[src/rtl/fetch_queue.sv]
`default_nettype none
// ============================================================================
// Module   : fetch_queue
// Brief    : Circular FIFO between fetch and decode, with exception poisoning
//            and flush. Define FETCH_QUEUE_BYPASS_EN for an empty-queue bypass.
// Revision : 1.0 - initial release
// ============================================================================
module fetch_queue #(
   parameter int DEPTH = 4
) (
   input  logic                     clk,
   input  logic                     reset,
   input  logic                     in_valid,
   input  logic [31:0]              in_PC,
   input  logic [31:0]              in_instruction,
   input  logic [2:0]               in_exception_vector,
   input  logic                     in_flush,
   input  logic                     in_decode_ready,
   output logic                     out_valid,
   output logic [31:0]              out_PC,
   output logic [31:0]              out_instruction,
   output logic [2:0]               out_exception_vector,
   output logic                     out_full,
   output logic [$clog2(DEPTH):0]   out_count
);

   localparam int c_ptr_w = $clog2(DEPTH);
   localparam int c_cnt_w = c_ptr_w + 1;
   localparam logic [c_cnt_w-1:0] c_depth   = c_cnt_w'(DEPTH);
   localparam logic [c_cnt_w-1:0] c_cnt_one = c_cnt_w'(1);
   localparam logic [c_ptr_w-1:0] c_ptr_one = c_ptr_w'(1);

   logic [31:0]        r_pc_mem    [DEPTH];
   logic [31:0]        r_instr_mem [DEPTH];
   logic [2:0]         r_exc_mem   [DEPTH];

   logic [c_ptr_w-1:0] r_head;
   logic [c_ptr_w-1:0] r_tail;
   logic [c_cnt_w-1:0] r_count;
   logic               r_poisoned;

   logic               w_not_empty;
   logic               w_full;
   logic               w_enq;
   logic               w_deq;
   logic               w_accept;
   logic               w_bypass;

   assign w_not_empty = (r_count != '0);
   // A poisoned queue reports full so fetch stops advancing the PC.
   assign w_full      = (r_count == c_depth) || r_poisoned;
   assign w_deq       = w_not_empty && in_decode_ready && !in_flush;

`ifdef FETCH_QUEUE_BYPASS_EN
   logic w_bypass_take;

   assign w_bypass      = !reset && !w_not_empty && in_valid && !r_poisoned && !in_flush;
   // A bypassed entry consumed by decode in the same cycle is never written.
   assign w_bypass_take = w_bypass && in_decode_ready;
   assign w_enq         = in_valid && !w_full && !in_flush && !w_bypass_take;
   assign w_accept      = w_enq || w_bypass_take;
`else
   assign w_bypass      = 1'b0;
   assign w_enq         = in_valid && !w_full && !in_flush;
   assign w_accept      = w_enq;
`endif

   always_ff @(posedge clk or posedge reset) begin
      if (reset) begin
         r_head     <= '0;
         r_tail     <= '0;
         r_count    <= '0;
         r_poisoned <= 1'b0;
      end else if (in_flush) begin
         r_head     <= '0;
         r_tail     <= '0;
         r_count    <= '0;
         r_poisoned <= 1'b0;
      end else begin
         if (w_enq) begin
            r_tail <= r_tail + c_ptr_one;
         end
         if (w_deq) begin
            r_head <= r_head + c_ptr_one;
         end
         if (w_enq && !w_deq) begin
            r_count <= r_count + c_cnt_one;
         end else if (!w_enq && w_deq) begin
            r_count <= r_count - c_cnt_one;
         end
         if (w_accept && (in_exception_vector != 3'd0)) begin
            r_poisoned <= 1'b1;
         end
      end
   end

   // Storage carries no reset: contents are only observable through count.
   always_ff @(posedge clk) begin
      if (w_enq) begin
         r_pc_mem[r_tail]    <= in_PC;
         r_instr_mem[r_tail] <= in_instruction;
         r_exc_mem[r_tail]   <= in_exception_vector;
      end
   end

   always_comb begin
      out_valid            = 1'b0;
      out_PC               = 32'd0;
      out_instruction      = 32'd0;
      out_exception_vector = 3'd0;
      if (w_not_empty) begin
         out_valid            = 1'b1;
         out_PC               = r_pc_mem[r_head];
         out_instruction      = r_instr_mem[r_head];
         out_exception_vector = r_exc_mem[r_head];
      end else if (w_bypass) begin
         out_valid            = 1'b1;
         out_PC               = in_PC;
         out_instruction      = in_instruction;
         out_exception_vector = in_exception_vector;
      end
   end

   assign out_full  = w_full;
   assign out_count = r_count;

endmodule
`default_nettype wire

[config.mk]
export PLATFORM = asap7
export DESIGN_NAME = fetch_queue
export DESIGN_NICKNAME = d
export VERILOG_FILES = /design/src/rtl/fetch_queue.sv
export SDC_FILE = /design/constraint.sdc
export NUM_CORES = 1
export LEC_CHECK = 0
export BUFFER_PORTS_ARGS = -buffer_cell BUFx2_ASAP7_75t_R
export CORE_MARGIN = 0.75
export CORE_UTILIZATION = 65
export CORNER = BC
export CTS_CLUSTER_SIZE = 25
export DETAILED_ROUTE_END_ITERATION = 8
export GPL_ROUTABILITY_DRIVEN = 0
export MAX_ROUTING_LAYER = M5
export PLACE_DENSITY = 0.88
export REMOVE_ABC_BUFFERS = 1
export SLEW_MARGIN = 10
export SYNTH_ARGS = -nofsm -noshare
export SYNTH_HDL_FRONTEND = slang
export SYNTH_SLANG_ARGS = --single-unit
[constraint.sdc]
# times in ps, capacitances in fF
create_clock -name clk -period 470 [get_ports clk]
set_input_delay 70.5 -clock clk [delete_from_list [all_inputs] [get_ports clk]]
set_output_delay 70.5 -clock clk [all_outputs]
set_load 1 [all_outputs]
==> impl_metrics.ini <==
[place]
place_inst = 1764
io_buffers = 143
pre_cts_ws_ps = 170
dpl.hpwl_um = 2230

[sta]
max_slew_margin = -0.547
max_freq_mhz = 2370
period_needed_ps = 422
tns_ps = 0
skew_ps = 6.28
worst_pin_slew_ps = 495
report.final.slew_viol_count = 114
finalHoldViolations = 0
rsz0062_at_grt = false
setup_viol = 0
post-route-period-util = 0.897
layout_setup_ws_ps = 48.2
worst_hold_slack_ps = 6.16

[global_routing]
grt_pass1_vias = 14200
grt_pass1_wl_um = 6770
grt-ovfl-total = 0
grt_use_total = 0.180
grt_start_max_net_pins = 168

[drt]
num_vias = 15300
wire_per_inst_um = 2.35
wirelength_um = 4270
post-route-drc-count = 0
dr.pass1.iters = 4
drt_iter0_drc = 583
antenna_left = 0
via_per_inst = 8.41

[final_layout]
area_delta_synth_final_pct = 4.96
instances_no_fill = 1820
layout-drive-gt1-share = 0.298
antenna_cells = 0
final_util = 0.694
final_nets = 1742

[yosys]
synth.distinct_cells = 32
synthTopCellsByCount = INVx1, DFFHQNx1, AO21x1, BUFx2, NAND2x1
avgSynthCellArea_um2 = 0.121
yosysTopAreaCell = DFFHQNx1
yosysTopAreaCellShare = 0.390
synth_area_leaders = DFFHQNx1, AO21x1, OA211x2
ys_seq_area_frac = 0.405
ys.warnings.count = 1
async_reset_ff_frac = 0.0290
ys.flop_type = DFFHQNx1
synth_cells = 1652
ys_ff_latch = 276
yosysMostFrequentCell = INVx1
syn-cell-area_um2 = 201

[status]
status = complete, but fails checks
violations = max-slew violations

[setup_path]
crit_required_ps = 400
endpoint_kind = primary output
startpoint = r_head[0]
r2r-start = out_count[2]
critPathMaxFanout = 114
crit_type = reg -> out
arrival_ps = 351
start_kind = flip-flop

[floorplan]
start_util = 0.661
core-area_um2 = 303
die_y_um = 19.1
rows = 64
dieArea_um2 = 364
die_w_um = 19.1
io_pins = 144

[pwr]
p_seq_frac = 0.507
p_sw_mw = 0.852
powerDensity_nw_per_um2 = 14700
switching_share = 0.275
p_int_mw = 2.25
p_leak_nw = 129
combPwrFrac = 0.255
irDropWorstVdd_mv = 3.27
clockPowerShare = 0.238

[cts]
postCtsSetupRepairBufs = 0
cts_max_path_buffers = 3
cts_buffers = 31
clk_pin_slew_ps = 13
cts_tree = done
clk_latency_ps = 76
holdBufCountCts = 0
cts_sinks = 276
root_buffer = BUFx4
htree_num_levels = 1
cts-resized-gates = 0

[min_path]
hp-start = in_flush
hold_class = in -> reg

[run]
max_cap_viol_count = 0
critical path, stage by stage, from the launching register on:
cell         delay [ps]
DFFASRHQNx1          60
BUFx6f               36
NAND2x1              41
OA211x2              25
OA21x2               17
BUFx2                14
logic make-up (layout without fill, tap and decap cells):
logic type / Yosys count / after routing / share of synthesized area
simple gates: 430 / 430 / 0.219
buf+inv: 463 / 496 / 0.135
flops: 276 / 276 / 0.405
other cells: 1 / 8 / 0.000218
compound gates: 481 / 481 / 0.240
xor+xnor: 1 / 1 / 0.000800
stage by stage:
stage / cell area (µm²) / power, mW
after global routing: 211 / 3.18
after detailed placement: 202 / 2.38
final: 211 / 3.10
after floorplan: 186 / 2.31
after CTS: 210 / 3.09
after global placement: 202 / 2.36
cells in the final DEF, fill, tap and decap left out, types with 63 or more instances in the layout:
cell type  instances
OA21x2            70
BUFx2            150
AO21x1           206
AND5x1           134
AO21x2            63
AND4x1           135
INVx1            275
DFFHQNx1         268
NAND2x1          137
OA211x2          135
per-layer routing:
metal,wire [µm],global-route usage,vias to the layer above
M1,-,-,5851
M2,1440,0.323,8116
M3,2160,0.295,1214
M4,562,0.0256,131
M5,108,0.0248,0
M6,0,-,0
M7,0,-,-
path summary, 6_finish.rpt:
path	end	slack (ps)	cells after the start
setup reg to reg	r_pc_mem[0][15]	91	3
min in group asynchronous	r_head[0]	16	3
hold / removal	r_head[0]	6	2
setup / recovery	out_PC[27]	48	5
max in group asynchronous	r_poisoned	441	3
hold reg to reg	r_instr_mem[2][24]	38	1
registers in the layout (all words and copies together), names as in the netlist:
| register | count |
|---|---|
| r_poisoned | 1 |
| r_head | 2 |
| r_instr_mem | 128 |
| r_tail | 2 |
| out_count | 3 |
| r_pc_mem | 128 |
| r_exc_mem | 12 |
power groups by stage:
stage	Clock, mW	Sequential (mW)	Combinational, mW
6_report	0.738	1.57	0.792
5_1_grt	0.764	1.59	0.831
4_1_cts	0.736	1.57	0.785
3_5_place_dp	0	1.60	0.777
3_3_place_gp	0	1.60	0.765
2_1_floorplan	0	1.61	0.702
area by class of cell:
cell class / instances / area, µm²
Sequential cell: 276 / 81.2
Clock buffer: 54 / 7.98
Inverter: 278 / 12.2
Multi-Input combinational cell: 912 / 92.7
Clock inverter: 1 / 0.0729
Timing Repair Buffer: 163 / 12.3
Tap cell: 128 / 3.73
Fill cell: 1576 / 92.7
Tie cell: 8 / 0.350
No activity file was read; power rests on OpenSTA's default activity.
